### config.mk
export PLATFORM = asap7
export DESIGN_NAME = hazard_ctrl
export DESIGN_NICKNAME = d
export VERILOG_FILES = /design/src/rtl/hazard_ctrl.sv
export SDC_FILE = /design/constraint.sdc
export NUM_CORES = 1
export LEC_CHECK = 0
export ABC_AREA = 0
export BUFFER_PORTS_ARGS = -buffer_cell BUFx4_ASAP7_75t_R
export CAP_MARGIN = 40
export CORE_ASPECT_RATIO = 0.7
export CORE_UTILIZATION = 40
export CORNER = BC
export CTS_CLUSTER_DIAMETER = 20
export DETAILED_ROUTE_END_ITERATION = 7
export PLACE_DENSITY = 0.77
export SLEW_MARGIN = 10
export SYNTH_ARGS = -nofsm -noshare
export SYNTH_HDL_FRONTEND = slang
export SYNTH_SLANG_ARGS = --single-unit
### constraint.sdc
# times in ps, capacitances in fF
create_clock -name clk -period 400 [get_ports clk]
set_input_delay 20 -clock clk [delete_from_list [all_inputs] [get_ports clk]]
set_output_delay 20 -clock clk [all_outputs]
set_load 10 [all_outputs]
### src/rtl/hazard_ctrl.sv
// ============================================================================
// Module   : hazard_ctrl
// Brief    : IF/ID stall/flush, PC-write and pipeline-freeze controller with
//            load-use detection, branch flush and a bounded memory-wait FSM.
//            Optional performance counters enabled by HAZARD_PERF_CNT_EN.
// Revision : 1.0 - initial release
// ============================================================================
`default_nettype none

module hazard_ctrl #(
    parameter int unsigned TIMEOUT = 255
) (
    input  logic        clk,
    input  logic        rst_i,
    input  logic        start_i,
    input  logic [4:0]  ID_rs1_i,
    input  logic [4:0]  ID_rs2_i,
    input  logic        EX_memread_i,
    input  logic [4:0]  EX_rd_i,
    input  logic        branch_taken_i,
    input  logic        mem_stall_i,
    output logic        PC_write_o,
    output logic        IF_stall_o,
    output logic        IF_flush_o,
    output logic        ID_bubble_o,
    output logic        pipe_hold_o,
    output logic        err_o,
    output logic [1:0]  state_o,
    output logic [31:0] stall_cnt_o,
    output logic [31:0] flush_cnt_o
);

    typedef enum logic [1:0] {
        S_IDLE     = 2'd0,
        S_RUN      = 2'd1,
        S_MEM_WAIT = 2'd2,
        S_ERROR    = 2'd3
    } state_t;

    localparam logic [7:0] c_timeout = 8'(TIMEOUT);

    state_t     r_state;
    state_t     w_state_nxt;
    logic [7:0] r_wait_cnt;
    logic [7:0] w_wait_cnt_nxt;

    logic w_load_use;
    logic w_pc_write;
    logic w_if_stall;
    logic w_if_flush;
    logic w_id_bubble;
    logic w_pipe_hold;

    // A load whose destination is x0 never creates a real dependency.
    assign w_load_use = EX_memread_i && (EX_rd_i != 5'd0) &&
                        ((EX_rd_i == ID_rs1_i) || (EX_rd_i == ID_rs2_i));

    always_ff @(posedge clk or negedge rst_i) begin
        if (!rst_i) begin
            r_state    <= S_IDLE;
            r_wait_cnt <= 8'd0;
        end else begin
            r_state    <= w_state_nxt;
            r_wait_cnt <= w_wait_cnt_nxt;
        end
    end

    always_comb begin
        w_pc_write     = 1'b0;
        w_if_stall     = 1'b1;
        w_if_flush     = 1'b0;
        w_id_bubble    = 1'b0;
        w_pipe_hold    = 1'b0;
        w_state_nxt    = r_state;
        w_wait_cnt_nxt = r_wait_cnt;

        case (r_state)
            S_IDLE: begin
                w_wait_cnt_nxt = 8'd0;
                if (start_i) begin
                    w_state_nxt = S_RUN;
                end
            end

            S_RUN, S_MEM_WAIT: begin
                if (mem_stall_i) begin
                    w_pipe_hold = 1'b1;
                    if (r_state == S_RUN) begin
                        w_state_nxt    = S_MEM_WAIT;
                        w_wait_cnt_nxt = 8'd1;
                    end else if (r_wait_cnt == c_timeout) begin
                        w_state_nxt = S_ERROR;
                    end else begin
                        w_wait_cnt_nxt = r_wait_cnt + 8'd1;
                    end
                end else begin
                    // Memory released: normal RUN decisions apply this same cycle.
                    w_state_nxt    = S_RUN;
                    w_wait_cnt_nxt = 8'd0;
                    if (w_load_use) begin
                        w_id_bubble = 1'b1;
                    end else begin
                        w_pc_write = 1'b1;
                        w_if_stall = 1'b0;
                        w_if_flush = branch_taken_i;
                    end
                end

                if (!start_i) begin
                    w_state_nxt    = S_IDLE;
                    w_wait_cnt_nxt = 8'd0;
                end
            end

            S_ERROR: begin
                w_pipe_hold = 1'b1;
            end

            default: begin
                w_state_nxt    = S_IDLE;
                w_wait_cnt_nxt = 8'd0;
            end
        endcase
    end

    assign PC_write_o  = w_pc_write;
    assign IF_stall_o  = w_if_stall;
    assign IF_flush_o  = w_if_flush;
    assign ID_bubble_o = w_id_bubble;
    assign pipe_hold_o = w_pipe_hold;
    assign err_o       = (r_state == S_ERROR);
    assign state_o     = r_state;

`ifdef HAZARD_PERF_CNT_EN
    logic [31:0] r_stall_cnt;
    logic [31:0] r_flush_cnt;
    logic        w_count_stall;

    assign w_count_stall = !w_pc_write && (r_state != S_IDLE);

    always_ff @(posedge clk or negedge rst_i) begin
        if (!rst_i) begin
            r_stall_cnt <= 32'd0;
            r_flush_cnt <= 32'd0;
        end else begin
            if (w_count_stall && (r_stall_cnt != 32'hFFFF_FFFF)) begin
                r_stall_cnt <= r_stall_cnt + 32'd1;
            end
            if (w_if_flush && (r_flush_cnt != 32'hFFFF_FFFF)) begin
                r_flush_cnt <= r_flush_cnt + 32'd1;
            end
        end
    end

    assign stall_cnt_o = r_stall_cnt;
    assign flush_cnt_o = r_flush_cnt;
`else
    assign stall_cnt_o = 32'd0;
    assign flush_cnt_o = 32'd0;
`endif

endmodule

`default_nettype wire

==> flow_metrics.py, run 1 <==
metrics = {
    "finish": {
        "multiInputGateArea_um2": 7.36,
        "fin_nets": 215,
        "design_area_um2": 19.6,
        "final_cell_count_no_fill": 231,
        "drive_above_1_share": 0.332,
        "fin_util": 0.494,
        "seqCellArea_um2": 3.79,
        "area_growth_pct": 15.5,
        "n_antenna_cell": 0,
        "fill_cells": 236,
    },
    "timing": {
        "rsz0062_at_grt": "no",
        "setup_ws_ps": 190,
        "setup_viol": 0,
        "slew_headroom": 0.808,
        "fin_skew_ps": 2.22,
        "period_needed_ps": 210,
        "hold_violations": 0,
        "period_share": 0.525,
        "drv_slew": 0,
        "tns_ps": 0,
        "worst_pin_slew_ps": 61.6,
        "max_freq_ghz": 4.76,
    },
    "clock_network": {
        "cts_resized": 0,
        "clock_latency_ps": 30,
        "root_buffer": "BUFx2",
        "ctsHtreeMaxLevel": 1,
        "cts_tree": "done",
        "cts.sinks": 10,
        "post-cts-setup-buffer-count": 0,
        "cts_buffers": 3,
        "clk_pin_slew_ps": 14,
        "ctsLongestPathBuffers": 2,
    },
    "global_routing": {
        "track_usage": 0.0578,
        "grt_max_degree": 11,
        "grt_overflow": 0,
        "grt_pass1_vias": 1224,
        "grt_pass1_wl_um": 534,
    },
    "yosys": {
        "synth_top_area_cell": "BUFx2",
        "netlist_area_um2": 16.9,
        "syn_area_per_cell_um2": 0.110,
        "synth_compound_area_frac": 0.138,
        "yosysSeqAreaShare": 0.224,
        "synth_top_cell_area_share": 0.276,
        "yosysWarningCount": 1,
        "yosysMostFrequentCell": "BUFx2",
        "ys_top_cells_by_area": "BUFx2, DFFASRHQNx1, XOR2x2",
        "ys_ff_latch": 10,
        "async_reset_ff_frac": 1.00,
        "synth_common_cells": "BUFx2, DFFASRHQNx1, XOR2x2, INVx1",
        "synth-xor-area-share": 0.104,
        "synth_comb_area_leader": "buffers and inverters",
        "syn-instance-count": 154,
        "synthSimpleGateAreaFrac": 0.177,
        "synth_cell_type_count": 36,
        "synth-adder-area-share": 0.0155,
        "synth-main-ff-cell": "DFFASRHQNx1",
    },
    "place": {
        "numPortBuffers": 28,
        "place_area_um2": 18.9,
        "place_worst_setup_slack_ps": 211,
        "gp_congestion": 0.532,
        "dpl.hpwl_um": 307,
        "dpl.cell_count": 224,
    },
    "flow_run": {
        "cap_violations": 0,
    },
    "die": {
        "initial_core_util": 0.427,
        "die_h_um": 7.44,
        "rows": 19,
        "core_um2": 39.6,
        "die-area_um2": 72.8,
        "die-width_um": 9.78,
        "io_pins": 93,
    },
    "critical_path": {
        "start_kind": "flip-flop",
        "path_cells": "XNOR2x2 > NOR2x1 > AND3x1 > BUFx4",
        "crit_path_end_kind": "output port",
        "critPathSlowestCell": "DFFASRHQNx1",
        "cp_max_fo": 10,
        "crit_arrival_ps": 190,
        "slowest_delay_ps": 66,
        "crit_buf_inv": 1,
        "r2r_start": "r_wait_cnt[1]$_DFFE_PN0P_",
        "crit_family": "flip-flops",
        "critical_path.startpoint": "state_o[1]$_DFFE_PN0P_",
        "crit_type": "reg -> out",
        "cp.required_ps": 380,
    },
    "power_and_ir_drop": {
        "power_per_cell_area_nw_per_um2": 6520,
        "leakage_nw": 11.1,
        "peakVddDrop_mv": 1.56,
    },
    "routing": {
        "wl_per_cell_um": 1.51,
        "firstDrtPassIters": 2,
        "drt_wl_total_um": 348,
        "viasPerCell": 5.39,
        "drtIter0Drc": 25,
        "routed-via-count": 1246,
        "drcViolationCount": 0,
        "final_antenna_net_count": 0,
    },
    "worst_hold_path": {
        "hp-class": "in -> async",
    },
    "run_status": {
        "status": "finished, final reports clean",
    },
}
[placed cells by master, fill, tap and decap left out, types with 4 or more instances in the layout]
| cell type | netlist | layout |
|---|---|---|
| AO21x1 | 4 | 4 |
| BUFx2 | 64 | 6 |
| BUFx4 | 0 | 28 |
| OAI21x1 | 4 | 4 |
| OR5x1 | 5 | 5 |
| TIELOx1 | 1 | 64 |
| TIEHIx1 | 1 | 10 |
| INVx1 | 9 | 9 |
| NAND2x1 | 5 | 5 |
| DFFASRHQNx1 | 10 | 10 |
| XOR2x2 | 10 | 10 |
[metal layers]
| layer | global-route usage | routed length, um | vias up |
|---|---|---|---|
| M7 | 0 | 0 | - |
| M3 | 0.101 | 149 | 131 |
| M4 | 0.0405 | 43 | 70 |
| M2 | 0.112 | 115 | 592 |
| M6 | 0 | 0 | 0 |
| M1 | - | - | 453 |
| M5 | 0.0336 | 40 | 0 |
[sequential cells by signal, indices dropped and copies added, names as in the netlist]
name        flops
r_wait_cnt      8
state_o         2
[final timing paths]
path | endpoint | slack, ps | cells after the start
max | IF_flush_o | 190 | 4
min | state_o[1]$_DFFE_PN0P_ | 10 | 3
max reg2reg | r_wait_cnt[5]$_DFFE_PN0P_ | 207 | 4
min reg2reg | r_wait_cnt[6]$_DFFE_PN0P_ | 42 | 1
max in group asynchronous | r_wait_cnt[3]$_DFFE_PN0P_ | 359 | 4
min in group clk | state_o[0]$_DFFE_PN0P_ | 10 | 3
[metrics by stage]
stage / hold WS [ps] / power [W]
2_1_floorplan: 3.10 / 0.0000970
3_3_place_gp: 28.8 / 0.0000923
3_5_place_dp: 28.7 / 0.0000925
4_1_cts: 9.32 / 0.000127
5_1_grt: 9.75 / 0.000131
6_report: 10.2 / 0.000128
[tightest hold or removal path: stages]
cell	delay [ps]
BUFx2	10
BUFx2	11
BUFx4	19
[power by group]
group,total (W),internal [W],switching [W]
sequential,0.0000262,0.0000262,0
combinational,0.0000669,0.0000123,0.0000546
clock,0.0000345,0.0000212,0.0000133
[cell type report]
cell class / count / share of cell area
Sequential cell: 10 / 0.194
Tie cell: 74 / 0.166
Timing Repair Buffer: 31 / 0.157
Multi-Input combinational cell: 62 / 0.377
Inverter: 12 / 0.0298
Tap cell: 38 / 0.0567
Clock buffer: 4 / 0.0201
[cell families (layout without fill, tap and decap cells)]
group / count (synthesis) / in the layout
flip-flops: 10 / 10
XOR/XNOR: 11 / 11
adder cells (fa/ha/maj): 2 / 2
AND/OR/NAND/NOR: 30 / 30
AO/OA/AOI/OAI: 19 / 19
other: 2 / 74
buffers and inverters: 80 / 47
[timing repair]
action	4_1_cts	5_1_grt
endpoints found under the hold margin	10	0
endpoints found under the setup margin	0	0
hold buffers	3	0
Note: power is estimated with default switching activity, not from simulation.
==> inputs of run 2 (changes only) <==
clock period = 195 ps   (was 400 ps; I/O delays follow)
==> flow_metrics.py, run 2 (synthesized netlist as in run 1, its figures left out) <==
metrics = {
    "finish": {
        "top_register": "r_wait_cnt",
        "drive_above_1_share": 0.355,
        "layout_common_cells": "TIELOx1, BUFx4, XOR2x2, DFFASRHQNx1, TIEHIx1",
        "fin_nets": 222,
        "fin_util": 0.509,
        "largest_reg_flops": 8,
        "n_antenna_cell": 0,
        "fill_cells": 243,
        "mostFrequentLayoutCell": "TIELOx1",
        "area_growth_pct": 19.2,
    },
    "timing": {
        "drv_slew": 0,
        "max_freq_ghz": 5.43,
        "tns_ps": 0,
        "period_share": 0.945,
        "slew_headroom": 0.874,
        "fin_skew_ps": 2.38,
        "hold_violations": 0,
        "setup_viol": 0,
        "period_needed_ps": 184,
        "rsz0062_at_grt": "no",
        "worst_pin_slew_ps": 40.3,
    },
    "flow_run": {
        "cap_violations": 0,
    },
    "critical_path": {
        "crit_type": "reg -> out",
        "cp_max_fo": 6,
        "path_cells": "XNOR2x2 > NOR2x1 > AND3x1 > BUFx4",
        "crit_buf_inv": 1,
        "r2r_slack_ps": 14,
        "crit_family": "flip-flops",
        "critPathSlowestCell": "DFFASRHQNx1",
        "crit_arrival_ps": 175,
        "slowest_delay_ps": 55,
        "start_kind": "flip-flop",
        "crit_path_end_kind": "output port",
        "cp.required_ps": 185,
    },
    "global_routing": {
        "track_usage": 0.0602,
        "use_m2": 0.122,
        "grt_pass1_vias": 1289,
        "busiest_layer": "M2",
        "grt_max_degree": 11,
        "m4_usage": 0.0438,
        "grt_pass1_wl_um": 566,
        "grt_overflow": 0,
        "grt_use_m3": 0.101,
    },
    "die": {
        "io_pins": 93,
        "rows": 19,
        "initial_core_util": 0.427,
        "die_h_um": 7.44,
        "die-area_um2": 72.8,
        "core_um2": 39.6,
        "die-width_um": 9.78,
    },
    "clock_network": {
        "clock_latency_ps": 30,
        "clk_pin_slew_ps": 14,
        "cts_tree": "done",
        "cts_buffers": 3,
        "root_buffer": "BUFx2",
        "ctsHtreeMaxLevel": 1,
        "cts.sinks": 10,
        "ctsLongestPathBuffers": 2,
    },
    "worst_hold_path": {
        "hp-class": "in -> reg",
    },
    "power_and_ir_drop": {
        "power_per_cell_area_nw_per_um2": 13000,
        "leakage_nw": 12.0,
        "peakVddDrop_mv": 3.16,
    },
    "routing": {
        "dr_wl_m4_um": 56,
        "drtIter0Drc": 18,
        "firstDrtPassIters": 4,
        "routed-via-count": 1311,
        "drcViolationCount": 0,
        "viasPerCell": 5.51,
        "dr_wl_m3_um": 150,
        "wl_per_cell_um": 1.53,
        "final_antenna_net_count": 0,
        "wl_m2_um": 116,
        "drt_wl_total_um": 363,
    },
    "place": {
        "gp_congestion": 0.531,
        "numPortBuffers": 28,
        "dpl.hpwl_um": 310,
    },
    "run_status": {
        "status": "finished, final reports clean",
    },
}
[run 2: path summary, 6_finish.rpt]
check,from,depth (start not counted),endpoint
worst min-delay path,start_i,3,state_o[0]$_DFFE_PN0P_
min in group asynchronous,rst_i,3,r_wait_cnt[1]$_DFFE_PN0P_
worst max-delay path,state_o[0]$_DFFE_PN0P_,4,IF_flush_o
worst min register to register,r_wait_cnt[6]$_DFFE_PN0P_,1,r_wait_cnt[6]$_DFFE_PN0P_
max in group asynchronous,rst_i,3,state_o[0]$_DFFE_PN0P_
worst max register to register,r_wait_cnt[4]$_DFFE_PN0P_,4,r_wait_cnt[4]$_DFFE_PN0P_
[run 2: layout make-up]
type,count,area [um^2],area share
well taps,38,1.11,0.0549
tie cells,74,3.24,0.160
clock buffers,4,0.394,0.0195
multi-input cells,62,7.36,0.365
repair buffers,38,3.70,0.184
inverters,12,0.583,0.0289
flip-flops and latches,10,3.79,0.188
[run 2: worst reg2reg max path, stage delays in order, from the launching register on]
cell	delay [ps]
DFFASRHQNx1	48
OR5x1	43
OR3x2	35
OAI21x1	18
AO221x2	26
[run 2: metrics by stage]
stage                     worst slack (ps)  hold slack [ps]  std cells  cell area (um^2)  total power (W)
after floorplan                       12.7            -7.15        226              20.1         0.000199
after global placement                18.5             18.4        228              19.3         0.000189
after detailed placement              16.6             18.9        228              19.3         0.000190
after CTS                            0.632            0.284        236              20.0         0.000261
after global routing                  6.66            0.681        238              20.2         0.000267
final                                 10.7             1.20        238              20.2         0.000262
[run 2: routing by layer]
layer | vias to the layer above | share of wire
M7 | - | 0
M6 | 0 | 0
M5 | 0 | 0.11
M4 | 71 | 0.15
M3 | 154 | 0.41
M2 | 619 | 0.32
M1 | 467 | -
[run 2: repair_timing]
action,CTS,global route
setup buffers,2,2
hold endpoints to repair,10,0
resized for setup,0,0
hold buffers,2,0
setup endpoints to repair,2,3
[run 2: where the power goes]
group          internal [W]   total, W  switching [W]
sequential        0.0000537  0.0000537              0
clock             0.0000435  0.0000715      0.0000280
combinational     0.0000250   0.000137       0.000112
==> inputs of run 3 (changes only) <==
GPL_TIMING_DRIVEN = 0   (was not set)
PLACE_DENSITY = not set   (was 0.77)
PLACE_DENSITY_LB_ADDON = 0.3   (was not set)
==> flow_metrics.py, run 3 (synthesized netlist as in run 1, its figures left out) <==
metrics = {
    "timing": {
        "fin_skew_ps": 2.01,
        "rsz0062_at_grt": "no",
        "setup_viol": 0,
        "tns_ps": 0,
        "max_freq_ghz": 5.21,
        "worst_pin_slew_ps": 42.0,
        "drv_slew": 0,
        "period_share": 0.984,
        "hold_violations": 0,
        "slew_headroom": 0.869,
        "period_needed_ps": 192,
    },
    "finish": {
        "mostFrequentLayoutCell": "BUFx2",
        "design_area_um2": 24.7,
        "layout_common_cells": "BUFx2, TIELOx1, BUFx4",
        "seqCellArea_um2": 3.79,
        "largest_reg_flops": 8,
        "fin_nets": 284,
        "area_growth_pct": 46.2,
        "drive_above_1_share": 0.508,
        "multiInputGateArea_um2": 7.36,
        "n_antenna_cell": 0,
        "top_register": "r_wait_cnt",
        "fill_cells": 248,
    },
    "die": {
        "io_pins": 93,
        "initial_core_util": 0.427,
        "die-width_um": 9.78,
        "core_um2": 39.6,
        "rows": 19,
        "die-area_um2": 72.8,
        "die_h_um": 7.44,
    },
    "clock_network": {
        "clock_latency_ps": 30,
        "ctsLongestPathBuffers": 2,
        "root_buffer": "BUFx2",
        "cts_resized": 0,
        "cts.sinks": 10,
        "ctsHtreeMaxLevel": 1,
        "clk_pin_slew_ps": 15,
        "cts_tree": "done",
        "cts_buffers": 3,
    },
    "place": {
        "dpl.hpwl_um": 325,
        "numPortBuffers": 28,
        "gp_congestion": 0.511,
        "place_area_um2": 24.0,
    },
    "critical_path": {
        "crit_buf_inv": 0,
        "crit_family": "simple AND/OR/NAND/NOR gates",
        "path_cells": "OR5x1 > OR3x2 > OAI21x1 > AO221x2",
        "r2r_start": "r_wait_cnt[0]$_DFFE_PN0P_",
        "cp.required_ps": 211,
        "rr_worst_depth": 4,
        "r2r_end": "r_wait_cnt[5]$_DFFE_PN0P_",
        "crit_end": "r_wait_cnt[5]$_DFFE_PN0P_",
        "cp_max_fo": 5,
        "r2r_slack_ps": 3,
        "crit_arrival_ps": 208,
        "critPathSlowestCell": "DFFASRHQNx1",
        "cp_num_cells": 4,
        "critical_path.startpoint": "r_wait_cnt[0]$_DFFE_PN0P_",
        "slowest_delay_ps": 55,
        "start_kind": "flip-flop",
        "crit_type": "reg -> reg",
        "crit_path_end_kind": "flip-flop",
    },
    "power_and_ir_drop": {
        "power_per_cell_area_nw_per_um2": 11700,
        "peakVddDrop_mv": 3.85,
        "power_w": 0.000291,
        "leakage_nw": 16.3,
    },
    "routing": {
        "viasPerCell": 4.76,
        "wl_per_cell_um": 1.21,
        "drcViolationCount": 0,
        "dr_wl_m4_um": 57,
        "topRoutingLayerUsed": "M5",
        "firstDrtPassIters": 3,
        "drtIter0Drc": 14,
        "final_antenna_net_count": 0,
        "drt_wl_total_um": 363,
        "routed-via-count": 1427,
        "dr_wl_m3_um": 145,
        "wl_m2_um": 122,
    },
    "global_routing": {
        "grt_overflow": 0,
        "grt_max_degree": 11,
        "grt_pass1_vias": 1283,
        "track_usage": 0.0599,
        "grt_pass1_wl_um": 564,
    },
    "worst_hold_path": {
        "hp-class": "in -> async",
    },
    "flow_run": {
        "cap_violations": 0,
    },
    "run_status": {
        "status": "finished, final reports clean",
    },
}
## run 3: final cells by class
| class | instances | area share |
|---|---|---|
| buffer | 68 | 0.206 |
| sequential | 10 | 0.153 |
| multi-input combinational | 62 | 0.298 |
| timing repair buffer | 32 | 0.128 |
| inverter | 12 | 0.0236 |
| tie | 74 | 0.131 |
| clock buffer | 4 | 0.0159 |
| tap | 38 | 0.0448 |
## run 3: worst min-delay path: cells and delay by family
kind	cells	cell delay, ps
buffers and inverters	3	49
## run 3: metrics by stage
stage	setup slack [ps]	utilization	hold slack, ps	cells
final	3.07	0.625	6.54	300
after global routing	0.456	0.625	5.07	300
after CTS	1.48	0.621	0.391	298
after detailed placement	5.36	0.607	18.6	292
after global placement	4.15	0.607	18.5	292
after floorplan	12.7	-	-7.15	226
## run 3: routing by layer
metal / vias to the layer above / global-route usage
M4: 67 / 0.0532
M1: 591 / -
M2: 634 / 0.113
M5: 0 / 0.0353
M7: - / 0
M6: 0 / 0
M3: 135 / 0.0983
## run 3: how the worst min path moves through the flow
stage	slack [ps]	depth (start not counted)	start	end
floorplan	-7	0	rst_i	r_wait_cnt[0]$_DFFE_PN0P_
global placement	18	1	rst_i	state_o[1]$_DFFE_PN0P_
detailed placement	19	1	rst_i	r_wait_cnt[1]$_DFFE_PN0P_
CTS	0.4	3	start_i	state_o[0]$_DFFE_PN0P_
global route	5	2	mem_stall_i	r_wait_cnt[0]$_DFFE_PN0P_
finish	7	3	rst_i	r_wait_cnt[1]$_DFFE_PN0P_
## run 3: what timing repair did
item / CTS / global route
setup endpoints to repair: 0 / 2
hold endpoints to repair: 10 / 1
setup buffers: 0 / 1
hold buffers: 2 / 1
## run 3: power breakdown
group	switching (W)	total, W	internal [W]
registers	0	0.0000537	0.0000537
clock network	0.0000265	0.0000699	0.0000434
logic	0.000118	0.000167	0.0000491
total	0.000144	0.000291	0.000146
